This run uses the IHP SG13G2 PDK with a modified .lib file. The gates' delay, capacitance and power values were changed, so the results differ from those of the original IHP SG13G2. The other PDK files (.lef, .gds, wire RC) are unchanged.

<file path="config.mk">
export PLATFORM = ihp-sg13g2
export DESIGN_NAME = led_pattern_gen_flat
export DESIGN_NICKNAME = d
export VERILOG_FILES = /design/src/rtl/led_pattern_if.sv /design/src/rtl/led_pattern_gen.sv /design/src/flat_wrapper.sv
export SDC_FILE = /design/constraint.sdc
export NUM_CORES = 1
export LEC_CHECK = 0
export ABC_CLOCK_PERIOD_IN_PS = 900
export BUFFER_PORTS_ARGS = -buffer_cell sg13g2_buf_2
export CORE_MARGIN = 20
export CORE_UTILIZATION = 56
export CTS_CLUSTER_DIAMETER = 200
export DETAILED_ROUTE_END_ITERATION = 7
export LIB_FILES = /design/modified/sg13g2_stdcell_typ_1p20V_25C.lib
export PLACE_DENSITY = 0.88
export SLEW_MARGIN = 15
export SYNTH_ARGS = -nofsm -noshare
export SYNTH_HDL_FRONTEND = slang
export SYNTH_SLANG_ARGS = --single-unit
</file>
<file path="constraint.sdc">
create_clock -name clk -period 0.9 [get_ports clk]
set_input_delay 0.18 -clock clk [delete_from_list [all_inputs] [get_ports clk]]
set_output_delay 0.18 -clock clk [all_outputs]
set_load 0.005 [all_outputs]
</file>
<file path="src/rtl/led_pattern_if.sv">
// Switch-side controls and LED-side outputs of the pattern engine, bundled as one port.
interface led_pattern_if #(
    parameter int N_LED      = 4,
    parameter int SPEED_BITS = 2
);
    logic [1:0]            mode;
    logic [SPEED_BITS-1:0] speed;
    logic                  pause;
    logic [N_LED-1:0]      led;
    logic                  tick;

    modport master (
        output mode,
        output speed,
        output pause,
        input  led,
        input  tick
    );

    modport slave (
        input  mode,
        input  speed,
        input  pause,
        output led,
        output tick
    );
endinterface

</file>
<file path="src/rtl/led_pattern_gen.sv">
// LED pattern engine: a speed-scaled prescaler emits a step tick that advances one of
// four N_LED-wide patterns (count, walk, bounce, blink); mode/pause come from switches.
module led_pattern_gen #(
    parameter int N_LED      = 4,
    parameter int TICK_BASE  = 25_000_000,
    parameter int SPEED_BITS = 2
) (
    input  logic         clk,
    input  logic         rst_n,
    led_pattern_if.slave bus
);

    // Counter must span the slowest period, TICK_BASE << (2**SPEED_BITS - 1).
    localparam int CW = $clog2(TICK_BASE << (2**SPEED_BITS - 1));

    localparam logic [CW:0] BASE = (CW+1)'(TICK_BASE);

    typedef enum logic [1:0] {
        MODE_COUNT  = 2'd0,
        MODE_WALK   = 2'd1,
        MODE_BOUNCE = 2'd2,
        MODE_BLINK  = 2'd3
    } mode_e;

    typedef enum logic {
        DIR_UP   = 1'b0,
        DIR_DOWN = 1'b1
    } dir_e;

    if (N_LED < 1) begin : g_bad_n_led
        $error("led_pattern_gen: N_LED must be >= 1");
    end
    if (TICK_BASE < 2) begin : g_bad_tick_base
        $error("led_pattern_gen: TICK_BASE must be >= 2");
    end

    logic [CW-1:0]    cnt_q,  cnt_d;
    logic [N_LED-1:0] pat_q,  pat_d;
    dir_e             dir_q,  dir_d;
    mode_e            mode_q, mode_d;
    logic             tick_q, tick_d;

    mode_e       mode_in;
    logic [CW:0] period;
    logic [CW:0] term;
    logic        at_term;

    function automatic logic [N_LED-1:0] init_pat(input mode_e m);
        logic [N_LED-1:0] r;
        case (m)
            MODE_WALK,
            MODE_BOUNCE: r = N_LED'(1);
            default:     r = '0;
        endcase
        return r;
    endfunction

    function automatic logic [N_LED-1:0] rotl(input logic [N_LED-1:0] p);
        return (p << 1) | (p >> (N_LED - 1));
    endfunction

    assign mode_in = mode_e'(bus.mode);

    // Period follows the live speed input, so a faster setting applies immediately;
    // the >= compare lets an over-range count terminate on the very next edge.
    assign period  = BASE << bus.speed;
    assign term    = period - (CW+1)'(1);
    assign at_term = ({1'b0, cnt_q} >= term);

    always_comb begin
        cnt_d  = cnt_q;
        pat_d  = pat_q;
        dir_d  = dir_q;
        mode_d = mode_q;
        tick_d = 1'b0;

        if (mode_in != mode_q) begin
            mode_d = mode_in;
            pat_d  = init_pat(mode_in);
            dir_d  = DIR_UP;
            cnt_d  = '0;
        end else if (!bus.pause) begin
            if (at_term) begin
                cnt_d  = '0;
                tick_d = 1'b1;
                case (mode_q)
                    MODE_COUNT: pat_d = pat_q + N_LED'(1);
                    MODE_WALK:  pat_d = rotl(pat_q);
                    MODE_BOUNCE: begin
                        // Direction flips on the step that lands on an end LED, so each
                        // end is shown for exactly one period.
                        if (N_LED == 1) begin
                            pat_d = N_LED'(1);
                        end else if (dir_q == DIR_UP) begin
                            pat_d = pat_q << 1;
                            if (pat_d[N_LED-1]) dir_d = DIR_DOWN;
                        end else begin
                            pat_d = pat_q >> 1;
                            if (pat_d[0]) dir_d = DIR_UP;
                        end
                    end
                    default:    pat_d = ~pat_q;
                endcase
            end else begin
                cnt_d = cnt_q + CW'(1);
            end
        end
    end

    always_ff @(posedge clk or negedge rst_n) begin
        if (!rst_n) begin
            cnt_q  <= '0;
            pat_q  <= '0;
            dir_q  <= DIR_UP;
            mode_q <= MODE_COUNT;
            tick_q <= 1'b0;
        end else begin
            cnt_q  <= cnt_d;
            pat_q  <= pat_d;
            dir_q  <= dir_d;
            mode_q <= mode_d;
            tick_q <= tick_d;
        end
    end

    assign bus.led  = pat_q;
    assign bus.tick = tick_q;

endmodule

</file>
<file path="src/flat_wrapper.sv">
// flat-port wrapper written by rule: the top's interface ports become plain ports
module led_pattern_gen_flat 
#(
    parameter int N_LED      = 4,
    parameter int TICK_BASE  = 25_000_000,
    parameter int SPEED_BITS = 2
)
  (clk, rst_n, bus_mode, bus_speed, bus_pause, bus_led, bus_tick);
  led_pattern_if #(.N_LED(N_LED), .SPEED_BITS(SPEED_BITS)) bus_i ();
  input  logic clk;
  input  logic rst_n;
  input wire logic [$bits(bus_i.mode)-1:0] bus_mode;
  input wire logic [$bits(bus_i.speed)-1:0] bus_speed;
  input wire logic [$bits(bus_i.pause)-1:0] bus_pause;
  output wire logic [$bits(bus_i.led)-1:0] bus_led;
  output wire logic [$bits(bus_i.tick)-1:0] bus_tick;
  assign bus_i.mode = bus_mode;
  assign bus_i.speed = bus_speed;
  assign bus_i.pause = bus_pause;
  assign bus_led = bus_i.led;
  assign bus_tick = bus_i.tick;
  led_pattern_gen #(.N_LED(N_LED), .TICK_BASE(TICK_BASE), .SPEED_BITS(SPEED_BITS)) u_core (.clk(clk), .rst_n(rst_n), .bus(bus_i));
endmodule
</file>
<file path="ihp-sg13g2_excerpts/config.mk">
# Excerpt of ihp-sg13g2/config.mk
# A value set with ?= is a default, which the design's own settings replace.
export DONT_USE_CELLS += \
sg13g2_lgcp_1 \
sg13g2_sighold \
sg13g2_slgcp_1 \
sg13g2_dfrbp_2
export IO_PLACER_V ?= Metal2
export IO_PLACER_H ?= Metal3
export CORE_MARGIN ?= 17.5
export PLACE_DENSITY ?= 0.65
export MIN_ROUTING_LAYER    ?= Metal2
export MAX_ROUTING_LAYER    ?= Metal5
</file>
<file path="ihp-sg13g2_excerpts/tech.lef">
# Excerpt of ihp-sg13g2/lef/sg13g2_tech.lef
LAYER Metal2
  TYPE ROUTING ;
  DIRECTION VERTICAL ;
  PITCH 0.48 ;
  WIDTH 0.20 ;
END Metal2
LAYER Metal3
  TYPE ROUTING ;
  DIRECTION HORIZONTAL ;
  PITCH 0.42 ;
  WIDTH 0.20 ;
END Metal3
LAYER Metal4
  TYPE ROUTING ;
  DIRECTION VERTICAL ;
  PITCH 0.48 ;
  WIDTH 0.20 ;
END Metal4
LAYER Metal5
  TYPE ROUTING ;
  DIRECTION HORIZONTAL ;
  PITCH 0.42 ;
  WIDTH 0.20 ;
END Metal5
# Excerpt of ihp-sg13g2/lef/sg13g2_stdcell.lef
SITE CoreSite
  CLASS CORE ;
  SIZE 0.48 BY 3.78 ;
END CoreSite
</file>
<file path="ihp-sg13g2_excerpts/setRC.tcl">
# Excerpt of ihp-sg13g2/setRC.tcl
# Resistance in kohm and capacitance in pF, per um of wire. Final timing uses extracted values instead.
set_layer_rc -layer Metal2 -resistance 2.53519E-03 -capacitance 1.69121E-04
set_layer_rc -layer Metal3 -resistance 1.54329E-03 -capacitance 1.82832E-04
set_layer_rc -layer Metal4 -resistance 6.31424E-04 -capacitance 1.66454E-04
set_layer_rc -layer Metal5 -resistance 6.84051E-04 -capacitance 8.57431E-05
set_wire_rc -signal -resistance 2.07259E-03 -capacitance 1.73072E-04
set_wire_rc -clock -resistance 2.48603E-03 -capacitance 1.44812E-04
</file>
<file path="ihp-sg13g2_excerpts/modified/cells.lib">
/* modified .lib (not the original values) */
/* Excerpt of the modified library that the flow read. Cells: for some kinds of gate, the type with
   the most total area after synthesis (run 1). It also covers part of the worst setup path after
   layout (run 1). Some of that path's arcs have their delay table, with only the index points near
   the path's slews and loads. Further tables are examples, with their first few index points only.
   Everything else is left out. */
/* /design/modified/sg13g2_stdcell_typ_1p20V_25C.lib (modified) */
library (sg13g2_stdcell_typ_1p20V_25C) {
  delay_model : table_lookup;
  capacitive_load_unit (1,pf);
  leakage_power_unit : "1pW";
  time_unit : "1ns";
  voltage_unit : "1V";
  nom_voltage : 1.2;
  power_lut_template (POWER_7x7ds1) {
    variable_1 : input_transition_time;
    variable_2 : total_output_net_capacitance;
  }
  lu_table_template (TIMING_DELAY_7x7ds1) {
    variable_1 : input_net_transition;
    variable_2 : total_output_net_capacitance;
  }
  power_lut_template (passive_POWER_7x1ds1) {
    variable_1 : input_transition_time;
  }
  cell (sg13g2_a21oi_1) {
    area : 9.072;
    cell_leakage_power : 176.295;
    pin (Y) {
      direction : "output";
      function : "!((A1*A2)+B1)";
      timing () {
        related_pin : "A2";
        timing_sense : negative_unate;
        timing_type : combinational;
        cell_rise (TIMING_DELAY_7x7ds1) {
          index_1 ("0.0186, 0.0966, 0.174");
          index_2 ("0.001, 0.0234");
          values ( \
            "0.0351651, 0.119329", \
            "0.0531997, 0.140568", \
            "0.064087, 0.158385" \
          );
        }
      }
      internal_power () {
        related_pin : "B1";
        rise_power (POWER_7x7ds1) {
          index_1 ("0.0186, 0.0966, 0.174");
          index_2 ("0.001, 0.0234, 0.039");
          values ( \
            "0.00222683, 0.00267113, 0.00263014", \
            "0.0021678, 0.00242401, 0.0024717", \
            "0.00232072, 0.002348, 0.00240708" \
          );
        }
      }
    }
    pin (A1) {
      direction : "input";
      capacitance : 0.00277281;
    }
    pin (A2) {
      direction : "input";
      capacitance : 0.00280553;
    }
    pin (B1) {
      direction : "input";
      capacitance : 0.00264803;
    }
  }
  cell (sg13g2_and4_1) {
    area : 14.5152;
    cell_leakage_power : 264.322;
    pin (X) {
      direction : "output";
      function : "(A*B*C*D)";
      timing () {
        related_pin : "A";
        timing_sense : positive_unate;
        timing_type : combinational;
        cell_rise (TIMING_DELAY_7x7ds1) {
          index_1 ("0.0186, 0.0966, 0.174");
          index_2 ("0.001, 0.0234");
          values ( \
            "0.0682698, 0.11799", \
            "0.086316, 0.136448", \
            "0.101055, 0.151737" \
          );
        }
      }
    }
    pin (A) {
      direction : "input";
      capacitance : 0.00184842;
    }
    pin (B) {
      direction : "input";
      capacitance : 0.00194672;
    }
    pin (C) {
      direction : "input";
      capacitance : 0.00194313;
    }
    pin (D) {
      direction : "input";
      capacitance : 0.00194934;
    }
  }
  cell (sg13g2_buf_1) {
    area : 7.2576;
    cell_leakage_power : 101.492;
    pin (X) {
      direction : "output";
      function : "A";
      timing () {
        related_pin : "A";
        timing_sense : positive_unate;
        timing_type : combinational;
        cell_rise (TIMING_DELAY_7x7ds1) {
          index_1 ("0.0186, 0.0966");
          index_2 ("0.001, 0.0234");
          values ( \
            "0.0357846, 0.0830268", \
            "0.0597415, 0.107444" \
          );
        }
      }
    }
    pin (A) {
      direction : "input";
      capacitance : 0.00264817;
    }
  }
  cell (sg13g2_dfrbpq_1) {
    area : 48.9888;
    cell_leakage_power : 714.722;
    pin (Q) {
      direction : "output";
      function : "IQ";
    }
    pin (CLK) {
      direction : "input";
      capacitance : 0.00271429;
      internal_power () {
        rise_power (passive_POWER_7x1ds1) {
          index_1 ("0.0186, 0.0966");
          values ( \
            "0.0124829, 0.0120464" \
          );
        }
      }
    }
    pin (D) {
      direction : "input";
      capacitance : 0.00139123;
    }
    pin (RESET_B) {
      direction : "input";
      capacitance : 0.00498493;
    }
    ff (IQ,IQN) {
      clear : "RESET_B'";
      clocked_on : "CLK";
      next_state : "D";
    }
  }
  cell (sg13g2_dfrbpq_2) {
    area : 50.8032;
    pin (Q) {
      direction : "output";
      function : "IQ";
      timing () {
        related_pin : "CLK";
        timing_sense : non_unate;
        timing_type : rising_edge;
        cell_rise (TIMING_DELAY_7x7ds1) {
          index_1 ("0.0186, 0.0966");
          index_2 ("0.001, 0.0468, 0.078");
          values ( \
            "0.140682, 0.200966, 0.237555", \
            "0.172224, 0.232499, 0.269061" \
          );
        }
      }
    }
    pin (CLK) {
      direction : "input";
      capacitance : 0.00272348;
    }
    pin (D) {
      direction : "input";
      capacitance : 0.00139481;
    }
    pin (RESET_B) {
      direction : "input";
      capacitance : 0.00502811;
    }
    ff (IQ,IQN) {
      clear : "RESET_B'";
      clocked_on : "CLK";
      next_state : "D";
    }
  }
  cell (sg13g2_inv_1) {
    area : 5.4432;
    cell_leakage_power : 114.036;
    pin (Y) {
      direction : "output";
      function : "!(A)";
      timing () {
        related_pin : "A";
        timing_sense : negative_unate;
        timing_type : combinational;
        cell_rise (TIMING_DELAY_7x7ds1) {
          index_1 ("0.0186, 0.0966, 0.174");
          index_2 ("0.001, 0.0234");
          values ( \
            "0.0150122, 0.0619747", \
            "0.0290784, 0.0929867", \
            "0.0361053, 0.117552" \
          );
        }
      }
    }
    pin (A) {
      direction : "input";
      capacitance : 0.00243733;
    }
  }
  cell (sg13g2_mux4_1) {
    area : 38.1024;
    cell_leakage_power : 864.854;
    pin (X) {
      direction : "output";
      function : "(A0*(!S0*!S1))+(A1*(S0*!S1))+(A2*(!S0*S1))+(A3*(S0*S1))";
      timing () {
        related_pin : "A0";
        timing_sense : positive_unate;
        timing_type : combinational;
        cell_rise (TIMING_DELAY_7x7ds1) {
          index_1 ("0.0186, 0.0966, 0.174");
          index_2 ("0.001, 0.0234, 0.039");
          values ( \
            "0.0714964, 0.112931, 0.136314", \
            "0.0886319, 0.130137, 0.153528", \
            "0.102962, 0.144959, 0.168362" \
          );
        }
      }
    }
    pin (A0) {
      direction : "input";
      capacitance : 0.00314411;
    }
    pin (A1) {
      direction : "input";
      capacitance : 0.00311851;
    }
    pin (A2) {
      direction : "input";
      capacitance : 0.00314259;
    }
    pin (A3) {
      direction : "input";
      capacitance : 0.00321238;
    }
    pin (S0) {
      direction : "input";
      capacitance : 0.00932112;
    }
    pin (S1) {
      direction : "input";
      capacitance : 0.0056704;
    }
  }
  cell (sg13g2_nand2_1) {
    area : 7.2576;
    cell_leakage_power : 86.9328;
    pin (Y) {
      direction : "output";
      function : "!(A*B)";
    }
    pin (A) {
      direction : "input";
      capacitance : 0.00256848;
    }
    pin (B) {
      direction : "input";
      capacitance : 0.00265053;
    }
  }
  cell (sg13g2_nand4_1) {
    area : 10.8864;
    pin (Y) {
      direction : "output";
      function : "!(A*B*C*D)";
      timing () {
        related_pin : "A";
        timing_sense : negative_unate;
        timing_type : combinational;
        cell_fall (TIMING_DELAY_7x7ds1) {
          index_1 ("0.0186, 0.0966, 0.174");
          index_2 ("0.001, 0.0234");
          values ( \
            "0.0314282, 0.129916", \
            "0.0458061, 0.148226", \
            "0.0559367, 0.16651" \
          );
        }
      }
    }
    pin (A) {
      direction : "input";
      capacitance : 0.00255522;
    }
    pin (B) {
      direction : "input";
      capacitance : 0.0026792;
    }
    pin (C) {
      direction : "input";
      capacitance : 0.00269587;
    }
    pin (D) {
      direction : "input";
      capacitance : 0.00266941;
    }
  }
  cell (sg13g2_nor2_1) {
    area : 7.2576;
    cell_leakage_power : 141.799;
    pin (Y) {
      direction : "output";
      function : "!(A+B)";
    }
    pin (A) {
      direction : "input";
      capacitance : 0.00331434;
    }
    pin (B) {
      direction : "input";
      capacitance : 0.00318178;
    }
  }
  cell (sg13g2_nor4_2) {
    area : 21.7728;
    pin (Y) {
      direction : "output";
      function : "!(A+B+C+D)";
      timing () {
        related_pin : "C";
        timing_sense : negative_unate;
        timing_type : combinational;
        cell_rise (TIMING_DELAY_7x7ds1) {
          index_1 ("0.0186, 0.0966, 0.174");
          index_2 ("0.001, 0.0468, 0.078");
          values ( \
            "0.0667874, 0.267549, 0.402192", \
            "0.0840705, 0.286619, 0.421669", \
            "0.0956884, 0.304349, 0.439574" \
          );
        }
      }
    }
    pin (A) {
      direction : "input";
      capacitance : 0.00627718;
    }
    pin (B) {
      direction : "input";
      capacitance : 0.0062317;
    }
    pin (C) {
      direction : "input";
      capacitance : 0.00618255;
    }
    pin (D) {
      direction : "input";
      capacitance : 0.00603203;
    }
  }
  cell (sg13g2_o21ai_1) {
    area : 9.072;
    cell_leakage_power : 205.157;
    pin (Y) {
      direction : "output";
      function : "!((A1+A2)*B1)";
      timing () {
        related_pin : "A1";
        timing_sense : negative_unate;
        timing_type : combinational;
        cell_fall (TIMING_DELAY_7x7ds1) {
          index_1 ("0.0186, 0.0966");
          index_2 ("0.001, 0.0234");
          values ( \
            "0.0264153, 0.0805889", \
            "0.041731, 0.100636" \
          );
        }
      }
      internal_power () {
        related_pin : "B1";
        rise_power (POWER_7x7ds1) {
          index_1 ("0.0186, 0.0966, 0.174");
          index_2 ("0.001, 0.0234");
          values ( \
            "0.00169162, 0.0022046", \
            "0.00153842, 0.00196884", \
            "0.00168653, 0.00182435" \
          );
        }
      }
    }
    pin (A1) {
      direction : "input";
      capacitance : 0.00333783;
    }
    pin (A2) {
      direction : "input";
      capacitance : 0.00330719;
    }
    pin (B1) {
      direction : "input";
      capacitance : 0.00317753;
    }
  }
  cell (sg13g2_or4_1) {
    area : 14.5152;
    cell_leakage_power : 210.985;
    pin (X) {
      direction : "output";
      function : "(A+B+C+D)";
      timing () {
        related_pin : "A";
        timing_sense : positive_unate;
        timing_type : combinational;
        cell_rise (TIMING_DELAY_7x7ds1) {
          index_1 ("0.0186, 0.0966, 0.174");
          index_2 ("0.001, 0.0234, 0.039");
          values ( \
            "0.051338, 0.104265, 0.137846", \
            "0.0840788, 0.13689, 0.170482", \
            "0.106703, 0.160453, 0.193922" \
          );
        }
      }
    }
    pin (A) {
      direction : "input";
      capacitance : 0.00207028;
    }
    pin (B) {
      direction : "input";
      capacitance : 0.00199772;
    }
    pin (C) {
      direction : "input";
      capacitance : 0.00197151;
    }
    pin (D) {
      direction : "input";
      capacitance : 0.00190583;
    }
  }
  cell (sg13g2_xnor2_1) {
    area : 14.5152;
    cell_leakage_power : 243.459;
    pin (Y) {
      direction : "output";
      function : "!(A^B)";
      timing () {
        related_pin : "A";
        timing_sense : non_unate;
        timing_type : combinational;
        cell_rise (TIMING_DELAY_7x7ds1) {
          index_1 ("0.0186, 0.0966");
          index_2 ("0.001, 0.0234");
          values ( \
            "0.0337256, 0.115577", \
            "0.0508014, 0.135521" \
          );
        }
      }
    }
    pin (A) {
      direction : "input";
      capacitance : 0.00652128;
    }
    pin (B) {
      direction : "input";
      capacitance : 0.00590244;
    }
  }
}
</file>
# results with the modified .lib
Word level (Yosys, flattened, before mapping)
Cells that the tools add are included.
- bits in latches: 0
- memories: 0
- RAM bits: 0
- ROM bits: 0
- output and inout port bits: 5
- bits of input ports: 7
- register bits: 36
- logic and storage cells: 43
- div/mod/pow operators: 0
- $mul: 0
- equality and inequality tests: 6
- shift-type cells: 1
- add/subtract/negate cells: 3
- reductions and logical operators: 6
- magnitude comparators: 1
- bitwise logic cells: 2
- muxes and demuxes: 19
- operators by type and width (kind ; number):
    $mux 28 ; 3
    $ge 28x29->1 ; 1
    $shl 25x2->29 const A ; 1
    $sub 29x1->29 const B ; 1
    $add 28x1->28 const B ; 1
    $mux 4 ; 4
    $pmux 4 s3 ; 1
    $mux 1 ; 11
    $add 4x1->4 const B ; 1
    $eq 2x1->1 const B ; 2
    $eq 2x2->1 const B ; 2
    $not 4->4 ; 1
    $or 4x1->4 ; 1
    $reduce_bool 2->1 ; 2
    $reduce_and 3->1 ; 1
    $logic_not 2->1 ; 1
    $ne 2x1->1 const B ; 1
    $ne 2x2->1 ; 1
    $reduce_and 2->1 ; 1
    $reduce_or 2->1 ; 1

Longest topological paths before layout
Gate-level depths: netlist (run 1).
- depth after elaboration: 6
- mapped depth: 12
- depth with buffers taken out: 7

Worst setup path after synthesis (run 1)
No wires, ideal clock.
- path type: input to register
- start point: in bus_speed[1]
- end point: reg u_core.pat_q[0] (netlist: u_core.bus.led[0])
- library setup time: 0.098 ns
- slack: -0.032 ns
- arrival: 0.834 ns
- data required time: 0.802 ns
- path buffers: 3
- cell stages on the path: 9
- cells stage by stage: inv_1 buf_2 or4_1 a221oi_1 o21ai_1 buf_4 nand2b_2 buf_8 mux2_1
- word-level cells in the longest chain between the ends: 5
- ends and longest elaborated chain (item ; line ; text):
    start, declared ; flat_wrapper.sv:13 ; input wire logic [$bits(bus_i.speed)-1:0] bus_speed;
    $shl 25x2->29 ; led_pattern_gen.sv:66 ; assign period = BASE << bus.speed;
    $sub 29x1->29 ; led_pattern_gen.sv:67 ; assign term = period - (CW+1)'(1);
    $ge 28x29->1 ; led_pattern_gen.sv:68 ; assign at_term = ({1'b0, cnt_q} >= term);
    $reduce_bool 2->1 (no source line) ; n/a ;
    $reduce_and 2->1 (no source line) ; n/a ;
    end signal, assigned ; led_pattern_gen.sv:119 ; pat_q <= pat_d;
    end, declared ; led_pattern_gen.sv:38 ; logic [N_LED-1:0] pat_q, pat_d;
No other way between the ends.
A chain may end at the register's enable or synchronous reset.

Worst setup path after layout (run 1)
- start point: reg u_core.cnt_q[7]
- end point: reg u_core.cnt_q[23]
- word-level cells in the longest chain between the ends: 4
- elaborated cells on any way between the ends: 5
- classes of those cells: add/sub (1); order compare (1); mux (3)
- ends and longest elaborated chain (item ; line ; text):
    start, declared ; led_pattern_gen.sv:37 ; logic [CW-1:0] cnt_q, cnt_d;
    start signal, assigned ; led_pattern_gen.sv:118 ; cnt_q <= cnt_d;
    $add 28x1->28 or $ge 28x29->1 (tied branches) ; led_pattern_gen.sv:105, led_pattern_gen.sv:68 ;
    $mux 28 (*) ; led_pattern_gen.sv:83 ; if (at_term) begin
    $mux 28 (*) ; led_pattern_gen.sv:82 ; end else if (!bus.pause) begin
    $mux 28 (*) ; led_pattern_gen.sv:77 ; if (mode_in != mode_q) begin
Every way passes the cells marked *; elsewhere a longest branch is shown, timed or not. The select of a mux whose other input is x is not followed.

Cells and area after synthesis (run 1), for the excerpt's cell types
- cells by type (cell type ; number ; area of all instances (um^2)):
    dfrbpq_1 ; 36 ; 1763.6
    o21ai_1 ; 36 ; 326.6
    a21oi_1 ; 31 ; 281.2
    nand2_1 ; 31 ; 225.0
    nor2_1 ; 30 ; 217.7
    xnor2_1 ; 11 ; 159.7
    inv_1 ; 20 ; 108.9
    nand4_1 ; 9 ; 98.0
    and4_1 ; 5 ; 72.6
    buf_1 ; 7 ; 50.8
    or4_1 ; 3 ; 43.5
    mux4_1 ; 1 ; 38.1
    other types (19) ; 96 ; 1061.2
    all cells ; 316 ; 4446.9

Cell delays on the worst setup path of the routed design (run 1)
Loads are pin plus wire capacitance. Wire resistance can move a delay away from a plain table lookup.
- path type: register to register
- launch clock arrival: 0.1617 ns
- arc by arc (cell type ; pins ; transitions ; wire delay to the input (ns) ; input transition (ns) ; load capacitance (pF) ; cell delay (ns) ; output arrival (ns)):
    dfrbpq_2 ; CLK -> Q ; rise -> rise ; 0.0000 ; 0.0272 ; 0.0166 ; 0.1645 ; 0.3262
    buf_2 ; A -> X ; rise -> rise ; 0.0003 ; 0.0390 ; 0.0101 ; 0.0575 ; 0.3840
    buf_2 ; A -> X ; rise -> rise ; 0.0001 ; 0.0232 ; 0.0166 ; 0.0590 ; 0.4432
    nand4_1 ; B -> Y ; rise -> fall ; 0.0001 ; 0.0316 ; 0.0068 ; 0.0670 ; 0.5103
    buf_4 ; A -> X ; fall -> fall ; 0.0001 ; 0.0661 ; 0.0198 ; 0.0707 ; 0.5811
    nor4_2 ; C -> Y ; fall -> rise ; 0.0005 ; 0.0220 ; 0.0111 ; 0.1119 ; 0.6935
    buf_2 ; A -> X ; rise -> rise ; 0.0002 ; 0.1113 ; 0.0248 ; 0.0972 ; 0.7909
    buf_1 ; A -> X ; rise -> rise ; 0.0006 ; 0.0449 ; 0.0035 ; 0.0492 ; 0.8407
    nand4_1 ; A -> Y ; rise -> fall ; 0.0000 ; 0.0181 ; 0.0129 ; 0.0834 ; 0.9241
    a21oi_1 ; A2 -> Y ; fall -> rise ; 0.0001 ; 0.0950 ; 0.0043 ; 0.0658 ; 0.9901
    o21ai_1 ; A1 -> Y ; rise -> fall ; 0.0000 ; 0.0480 ; 0.0025 ; 0.0360 ; 1.0261
- arrival: 1.0261 ns
- data required time: 0.9737 ns
- slack: -0.0524 ns

# results with the modified .lib
==> results of run 1 <==
[power by group through the flow]
stage,Sequential [mW],Clock (mW),Combinational [mW]
after CTS,2.48,1.01,0.256
final,2.48,1.00,0.286
after detailed placement,2.50,0,0.254
after global placement,2.50,0,0.247
after global routing,2.48,1.09,0.309
after floorplan,2.50,0,0.152
[final timing paths]
path / start / end / slack, ps
setup / recovery: u_core.cnt_q[7] / u_core.cnt_q[23] / -50
hold / removal: bus_mode[0] / u_core.mode_q[0] / 100
max in group asynchronous: rst_n / u_core.cnt_q[17] / 480
min in group asynchronous: rst_n / u_core.bus.led[0] / 210
hold reg to reg: u_core.cnt_q[1] / u_core.cnt_q[1] / 230
setup reg to reg: u_core.cnt_q[7] / u_core.cnt_q[23] / -50
[registers in the layout (all words and copies together) (netlist names)]
name             flops
u_core.mode_q        2
u_core.cnt_q        28
u_core.bus.led       4
u_core.dir_q         1
u_core.bus.tick      1
[metal layers]
metal   part of all wire [%]  GRT usage [%]  routed length [µm]  up-vias
Metal1                     -              -                   -     1366
Metal2                    52           20.9                5000     1232
Metal3                    40           12.0                3890      153
Metal4                   7.8              0                 751        0
Metal5                     0              0                   0        -
[area by class of cell]
class,instances,area (µm²)
clock buffers,13,167
clock inverters,3,16.3
inverters,20,109
multi-input cells,246,2610
fillers,307,1730
flip-flops and latches,36,1790
repair buffers,106,962
[metrics by stage]
stage / total power, mW / setup TNS [ps] / instance area (µm²) / utilization [%] / worst slack (ps)
2_1_floorplan: 2.65 / -86.8 / 4490 / - / -12.6
3_3_place_gp: 2.74 / -1700 / 5070 / 68.7 / -89.2
3_5_place_dp: 2.75 / -2120 / 5070 / 68.7 / -95.0
4_1_cts: 3.74 / -121 / 5400 / 73.2 / -19.3
5_1_grt: 3.87 / -2920 / 5650 / 76.5 / -131
6_report: 3.77 / -725 / 5650 / 76.5 / -52.4
[critical path: cells and delay by family, from the launching register on]
family | cells | cell delay (ps)
AOI/OAI and AO/OA | 2 | 110
buffers and inverters | 5 | 340
and+or+nand+nor | 3 | 260
DFF | 1 | 160
[Yosys cell counts]
library cell	count	area [µm²]
nand4_1	9	98.0
buf_1	7	50.8
nand2_1	31	225
o21ai_1	36	327
and3_1	5	63.5
mux2_1	2	36.3
nor4_1	3	32.7
mux4_1	1	38.1
buf_8	2	47.2
a22oi_1	6	65.1
xor2_1	4	58.1
nand3_1	23	209
nand2b_1	4	36.3
dfrbpq_1	36	1760
nor2_1	30	218
nand3b_1	7	88.9
a21o_1	4	50.8
or3_1	1	12.7
buf_2	4	36.3
nand2b_2	1	14.5
and4_1	5	72.6
and2_1	5	45.4
nor3_1	12	109
a21oi_1	31	281
nor2b_1	3	27.2
inv_1	20	109
or4_1	3	43.5
a221oi_1	6	87.1
or2_1	3	27.2
buf_4	1	14.5
xnor2_1	11	160
[repair_timing]
action | CTS | global route
setup buffers | 3 | 13
resized for setup | 26 | 36
endpoints found under the setup margin | 33 | 33
pin swaps | 21 | 45
[kinds of logic after synthesis]
logic type / after synthesis
buf+inv: 34
xor+xnor: 15
compound gates: 83
flops: 36
mux: 3
simple gates: 145
==> results.ini, run 1 <==
[run_status]
status=complete, but fails checks
violations=setup timing

[place]
io_buffer_count=11
hpwl_mm=6.45
place_inst=393
place.gp.congestion=0.488

[route]
drtIter0Drc=286
viasPerCell=6.49
ant_nets=0
num_vias=2751
drc=0
drt-total-wl_mm=9.64
drt_pass1_iterations=4
avgRoutedWirePerCell_um=22.7

[clock_network]
cts-root-buf=buf_4
numCtsBuffers=9
insertion_delay_ps=170
clkSinkCount=36
htreeDepth=3
cts_tree=built
clockBufferDepth=2
clk_pin_slew_worst_paths_ps=30
ctsHoldBuffers=0

[die]
taps=0
io_pins=12
chipHeight_um=129
core_area_um2=7380
rows=22
dieArea_um2=16700
start_util_pct=60.2
fp.dieW_um=129

[layout]
n_antenna_cell=0
layout.cells.most_common=buf_1
area_growth_pct=27.1
fin_nets=426
mostFrequentLayoutCells=63 x buf_1, 36 x o21ai_1, 36 x buf_2
drive_gt1_share_pct=24.8
final_cells=424

[power]
p_leak_nw=170
p_per_area_nw_per_um2=666
pwr-share-comb_pct=7.6
p_clk_share_pct=26.6
p_switching_mw=0.592
swShare_pct=15.7
power_frac_seq_pct=65.8
p_int_mw=3.17
ir_drop_mv=6.84

[sta]
maxSlewHeadroom_pct=93.5
rsz0062_at_grt=true
period_share_pct=106
finalHoldViolCount=0
fmax_ghz=1.05
fin_crit_ps=952
worst_pin_slew_ps=163
fin_skew_ps=6.48
setup_viol=31
worst_slack_ps=-52.4
drv_fanout=0
maxSlewViolCount=0
hold-worst-slack_ps=102

[logic_synthesis]
synth_comb_area_leader=simple AND/OR/NAND/NOR gates
synthCells=316
synthMuxAreaShare_pct=1.67
syn-cell-area_um2=4450
synth-xor-area-share_pct=4.90
ys_warn_count=1
synth_compound_area_share_pct=18.2
syn_avg_cell_area_um2=14.1
ys_seq_area_share_pct=39.7
ys_types=31
synth-simple-area-share_pct=29.7
ys_ff_latch=36
synth_fp_nets=323

[setup_path]
worst_ep_required_time_ps=970
end_kind=register
crit_path_max_incr_delay_ps=160
cp-start-kind=register
crit_path_frequent_cell=buf_2
cp_slowest_cell=dfrbpq_2
path_max_fanout=5
cp_cell_sequence=buf_2 -> buf_2 -> nand4_1 -> buf_4 -> nor4_2 -> buf_2 -> buf_1 -> nand4_1 -> a21oi_1 -> o21ai_1
worstRegToRegCells=10
crit_type=register to register
cp.arrival_ps=1030

[worst_hold_path]
hp-class=input port to register
holdPathStages=1

[global_routing]
grt_first_pass_wirelength_mm=14.9
grt_pass1_vias=2493
antenna_found_initial=0
grt_util_all_layers_pct=7.96
grt_max_degree=9
overflow=0

[job]
maxCapViolCount=0

Power figures use the tool's default switching activity.
==> run 2: changes to the inputs <==
--- a/config.mk
+++ b/config.mk
@@ -12,6 +12,7 @@
 export CTS_CLUSTER_DIAMETER = 200
 export DETAILED_ROUTE_END_ITERATION = 7
 export LIB_FILES = /design/modified/sg13g2_stdcell_typ_1p20V_25C.lib
+export MAX_ROUTING_LAYER = Metal4
 export PLACE_DENSITY = 0.88
 export SLEW_MARGIN = 15
 export SYNTH_ARGS = -nofsm -noshare
# results with the modified .lib
==> results.ini, run 2 (synthesis gave the netlist of run 1 again) <==
[run_status]
status=complete, but fails checks
violations=setup timing

[sta]
worst_slack_ps=-80.5  ; -28.1 ps
drv_fanout=0  ; unchanged
fin_skew_ps=7.53  ; +1.05 ps
hold-worst-slack_ps=105  ; +3.45 ps
fin_crit_ps=981  ; +28.1 ps
fmax_ghz=1.02  ; -2.9%
rsz0062_at_grt=true
maxSlewViolCount=0  ; unchanged
worst_pin_slew_ps=163  ; -0.468 ps
setup_viol=27  ; -13%
maxSlewHeadroom_pct=93.5  ; about the same
period_share_pct=109  ; +3.1 points
finalHoldViolCount=0  ; unchanged

[route]
drt_pass1_iterations=4  ; unchanged
drt-total-wl_mm=9.87  ; +2.4%
avgRoutedWirePerCell_um=23.3  ; +2.4%
drtIter0Drc=229  ; -20%
ant_nets=0  ; unchanged
num_vias=2744  ; -0.25%
drc=0  ; unchanged
viasPerCell=6.47  ; -0.25%

[layout]
fin_nets=426  ; unchanged
largest_reg_flops=28  ; unchanged
mostFrequentLayoutCells=61 x buf_1, 38 x buf_2, 36 x o21ai_1
regMostFlops=u_core.cnt_q
drive_gt1_share_pct=25.7  ; +0.94 points
final_cell_area_um2=5670  ; +0.29%
n_antenna_cell=0  ; unchanged
fillCellCount=310  ; +0.98%
final_util_pct=76.8  ; +0.22 points
layout.cells.most_common=buf_1
area_growth_pct=27.5
final_cells=424  ; unchanged

[setup_path]
end_kind=register
crit_buf_inv=4  ; -1
worstRegToRegCells=11  ; +1
crit_path_frequent_cell=buf_2
crit_path_max_incr_delay_ps=160  ; about the same
cp_slowest_cell=dfrbpq_2
cp-start-kind=register
path_max_fanout=5  ; unchanged
r2r-end=u_core.cnt_q[7]
cp_cell_sequence=buf_2 -> a21o_1 -> and4_1 -> a22oi_1 -> a221oi_1 -> buf_2 -> buf_2 -> nand2_2 -> buf_8 -> a21oi_1 -> o21ai_1
critical-path-top-delay-family=compound AO/OA/AOI/OAI gates
crit_type=register to register
worst_ep_required_time_ps=960  ; about the same
r2r_start=u_core.cnt_q[7]
r2r_slack_ps=-80  ; -30 ps
cp.arrival_ps=1040  ; about the same

[global_routing]
grt_first_pass_wirelength_mm=14.9  ; about the same
grt_pass1_vias=2507  ; +0.56%
grt_util_all_layers_pct=11.1  ; +3.1 points
grt_max_degree=9  ; unchanged
antenna_found_initial=0  ; unchanged
overflow=0  ; unchanged

[die]
core_area_um2=7380  ; unchanged
dieArea_um2=16700  ; unchanged
start_util_pct=60.2  ; unchanged
rows=22  ; unchanged
fp.dieW_um=129  ; unchanged
io_pins=12  ; unchanged
chipHeight_um=129  ; unchanged
taps=0  ; unchanged

[clock_network]
ctsHoldBuffers=0  ; unchanged
numCtsBuffers=9  ; unchanged
insertion_delay_ps=170  ; about the same
clk_pin_slew_worst_paths_ps=30  ; about the same
cts-root-buf=buf_4
cts_tree=built
clockBufferDepth=2  ; unchanged
clkSinkCount=36  ; unchanged
htreeDepth=3  ; unchanged

[worst_hold_path]
hp-start=bus_mode[0]
holdPathStages=1  ; unchanged
hp-class=input port to register
hold_path_end=u_core.mode_q[0]

[place]
dpl_cell_area_um2=5070  ; unchanged
place_inst=393  ; unchanged
place.gp.congestion=0.601  ; +23%
io_buffer_count=11  ; unchanged
hpwl_mm=6.45  ; unchanged
pre_cts_ws_ps=-95.0  ; unchanged

[job]
maxCapViolCount=0  ; unchanged

[power]
p_leak_nw=168  ; -1.1%
p_per_area_nw_per_um2=663  ; -0.51%
ir_drop_mv=6.06  ; -11%

## run 2: changes by cell type in the layout (fill, tap and decap cells not counted)
cell	change
nor2_2	-1
buf_2	+2
buf_1	-2
a21oi_1	-3
a21oi_2	+3
nor2_1	+1
## run 2: worst max path at each step
| stage | startpoint | to | slack (ps) | cells past startpoint |
|---|---|---|---|---|
| 2_1_floorplan | u_core.cnt_q[0] | u_core.bus.led[0] | -10 | 10 |
| 3_3_place_gp | bus_speed[1] | u_core.bus.led[2] | -90 | 10 |
| 3_5_place_dp | bus_speed[0] | u_core.cnt_q[4] | -90 | 10 |
| 4_1_cts | u_core.cnt_q[7] | u_core.dir_q | -20 | 9 |
| 5_1_grt | u_core.cnt_q[10] | u_core.cnt_q[21] | -150 | 9 |
| 6_report | u_core.cnt_q[7] | u_core.cnt_q[7] | -80 | 11 |
## run 2: timing repair
| item | in CTS | in global routing |
|---|---|---|
| gates cloned | 0 | 0 |
| setup endpoints to repair | 33 | 33 |
| pin swaps | 21 | 41 |
| resized for setup | 26 | 38 |
| setup buffers | 3 | 12 |
## run 2: final cells by class
class	instances	area (µm²)	area share (%)
clock buffer	13	167	2.94
clock inverter	3	16.3	0.288
inverter	20	109	1.92
multi-input combinational	246	2620	46.3
sequential	36	1790	31.6
timing repair buffer	106	965	17.0
## run 2: metal layers
layer	track usage, %	routed length (µm)
Metal2	21.0	5190
Metal3	11.9	3930
Metal4	0	747
Metal5	-	0
## run 2: through the flow
stage | setup TNS (ps) | power, mW
detailed placement | -2120 | 2.75
finish | -1130 | 3.76
global placement | -1700 | 2.74
floorplan | -86.8 | 2.65
CTS | -121 | 3.74
global route | -3280 | 3.87
## run 2: report_power, final
| group | internal (mW) | switching, mW |
|---|---|---|
| clock | 0.577 | 0.414 |
| sequential | 2.47 | 0.0105 |
| combinational | 0.128 | 0.159 |
==> run 3: changes to the inputs <==
--- a/config.mk
+++ b/config.mk
@@ -8,12 +8,12 @@
 export ABC_CLOCK_PERIOD_IN_PS = 900
 export BUFFER_PORTS_ARGS = -buffer_cell sg13g2_buf_2
 export CORE_MARGIN = 20
-export CORE_UTILIZATION = 56
+export CORE_UTILIZATION = 45
 export CTS_CLUSTER_DIAMETER = 200
 export DETAILED_ROUTE_END_ITERATION = 7
 export LIB_FILES = /design/modified/sg13g2_stdcell_typ_1p20V_25C.lib
 export MAX_ROUTING_LAYER = Metal4
-export PLACE_DENSITY = 0.88
+export PLACE_DENSITY = 0.75
 export SLEW_MARGIN = 15
 export SYNTH_ARGS = -nofsm -noshare
 export SYNTH_HDL_FRONTEND = slang
# results with the modified .lib
==> results.ini, run 3 (synthesis gave the netlist of run 1 again) <==
[route]
drt_pass1_iterations=4  ; unchanged
num_vias=2603  ; -5.1%
drc=0  ; unchanged
drt-total-wl_mm=9.10  ; -7.8%
avgRoutedWirePerCell_um=21.0  ; -9.8%
drtIter0Drc=195  ; -15%
viasPerCell=6.01  ; -7.1%
ant_nets=0  ; unchanged

[clock_network]
cts_tree=built
ctsHoldBuffers=0  ; unchanged
cts-root-buf=buf_4
numCtsBuffers=9  ; unchanged
insertion_delay_ps=160  ; about the same
htreeDepth=3  ; unchanged
clk_pin_slew_worst_paths_ps=30  ; about the same
clkSinkCount=36  ; unchanged
clockBufferDepth=2  ; unchanged

[global_routing]
grtUsagemetal2_pct=16.2  ; -4.7 points
grt_pass1_vias=2539  ; +1.3%
grt_util_all_layers_pct=8.83  ; -2.2 points
overflow=0  ; unchanged
grt_use_metal3_pct=9.91  ; -2.0 points
use_metal4_pct=0  ; unchanged
grt_first_pass_wirelength_mm=14.4  ; -3.8%
grt_max_degree=9  ; unchanged
antenna_found_initial=0  ; unchanged
gr-max-usage-layer=Metal2

[sta]
drv_fanout=0  ; unchanged
rsz0062_at_grt=true
fmax_ghz=1.06  ; +3.5%
finalHoldViolCount=0  ; unchanged
maxSlewViolCount=0  ; unchanged
period_share_pct=105  ; -3.7 points
fin_skew_ps=5.19  ; -2.34 ps
maxSlewHeadroom_pct=93.5  ; about the same
worst_pin_slew_ps=164  ; +1.24 ps
setup_viol=32  ; +19%
fin_crit_ps=947  ; -33.5 ps
worst_slack_ps=-47.0  ; +33.5 ps

[place]
place.gp.congestion=0.587  ; -2.4%
hpwl_mm=6.50  ; +0.73%
io_buffer_count=11  ; unchanged

[setup_path]
r2r_start=u_core.cnt_q[23]
crit_type=register to register
worst_ep_required_time_ps=960  ; about the same
path_max_fanout=7  ; +2
cp-start-kind=register
crit_start=u_core.cnt_q[23]
cp.arrival_ps=1010  ; -30 ps
end_kind=register

[power]
p_clk_share_pct=25.6  ; -0.8 points
ir_drop_mv=13.5  ; +120%
pwr-share-comb_pct=9.1  ; +1.5 points
p_int_mw=3.23  ; +1.7%
power_frac_seq_pct=65.3  ; -0.7 points
p_per_area_nw_per_um2=648  ; -2.2%
p_leak_nw=275  ; +63%
swShare_pct=15.1  ; -0.46 points
total_power_mw=3.80  ; +1.1%
p_switching_mw=0.573  ; -1.8%

[die]
taps=0  ; unchanged
chipHeight_um=139  ; +8.0%
io_pins=12  ; unchanged
fp.dieW_um=139  ; +8.0%
dieArea_um2=19400  ; +17%
start_util_pct=47.6  ; -13 points
rows=25  ; +14%
core_area_um2=9340  ; +27%

[layout]
fin_nets=435  ; +2.1%
final_util_pct=62.7  ; -14 points
largest_reg_flops=28  ; unchanged
fillCellCount=505  ; +63%
layout.cells.most_common=buf_1
regMostFlops=u_core.cnt_q
mostFrequentLayoutCells=72 x buf_1, 36 x o21ai_1, 35 x buf_2
drive_gt1_share_pct=27.3  ; +1.5 points
area_growth_pct=31.8
n_antenna_cell=0  ; unchanged

[worst_hold_path]
hp-class=input port to register
hp-start=bus_mode[0]

[run_status]
status=complete, but fails checks
violations=setup timing

[job]
maxCapViolCount=0  ; unchanged

## run 3: layout make-up
type,count,area (µm²),area share (%)
flip-flops and latches,36,1790,30.5
repair buffers,115,1110,19.0
multi-input cells,246,2670,45.5
inverters,20,109,1.86
clock inverters,3,16.3,0.279
clock buffers,13,167,2.85
## run 3: timing repair
| action | 4_1_cts | 5_1_grt |
|---|---|---|
| setup endpoints to repair | 33 | 34 |
| gates resized for setup | 38 | 43 |
| hold endpoints to repair | 0 | 0 |
| setup buffers | 8 | 6 |
| pin swaps | 27 | 29 |
## run 3: metrics by stage
stage          TNS, ps  area [µm²]  instances  setup slack [ps]  hold WS [ps]
2_1_floorplan    -86.8        4490        316             -12.6           205
3_3_place_gp     -2300        5150        404             -89.6           225
3_5_place_dp     -3090        5150        404              -129           226
4_1_cts           -411        5590        428             -35.5          96.5
5_1_grt          -1930        5860        433             -85.3          92.2
6_report          -589        5860        433             -47.0           109
## run 3: worst paths after layout
check / cells past startpoint / end / slack, ps
setup reg to reg: 8 / u_core.dir_q / -50
min in group asynchronous: 1 / u_core.bus.led[1] / 190
setup / recovery: 8 / u_core.dir_q / -50
hold reg to reg: 2 / u_core.cnt_q[1] / 230
max in group asynchronous: 3 / u_core.cnt_q[19] / 450
hold / removal: 1 / u_core.mode_q[0] / 110
## run 3: routing by layer
layer   wire length (µm)  part of all wire (%)
Metal5                 0                     0
Metal3              3860                    42
Metal2              4850                    53
Metal4               391                   4.3
## run 3: worst max-delay path: stages, from the launching register on
cell and delay, ps:
dfrbpq_2 170, and4_1 120, a221oi_1 50, a221oi_1 170, and2_1 80, o21ai_1 50, buf_4 80, or3_1 90
a21oi_1 40
## run 3: power by group through the flow
stage	logic, mW	registers [mW]	clock network, mW
floorplan	0.152	2.50	0
global placement	0.261	2.50	0
detailed placement	0.265	2.50	0
CTS	0.312	2.48	1.00
global route	0.373	2.48	1.06
finish	0.347	2.48	0.972
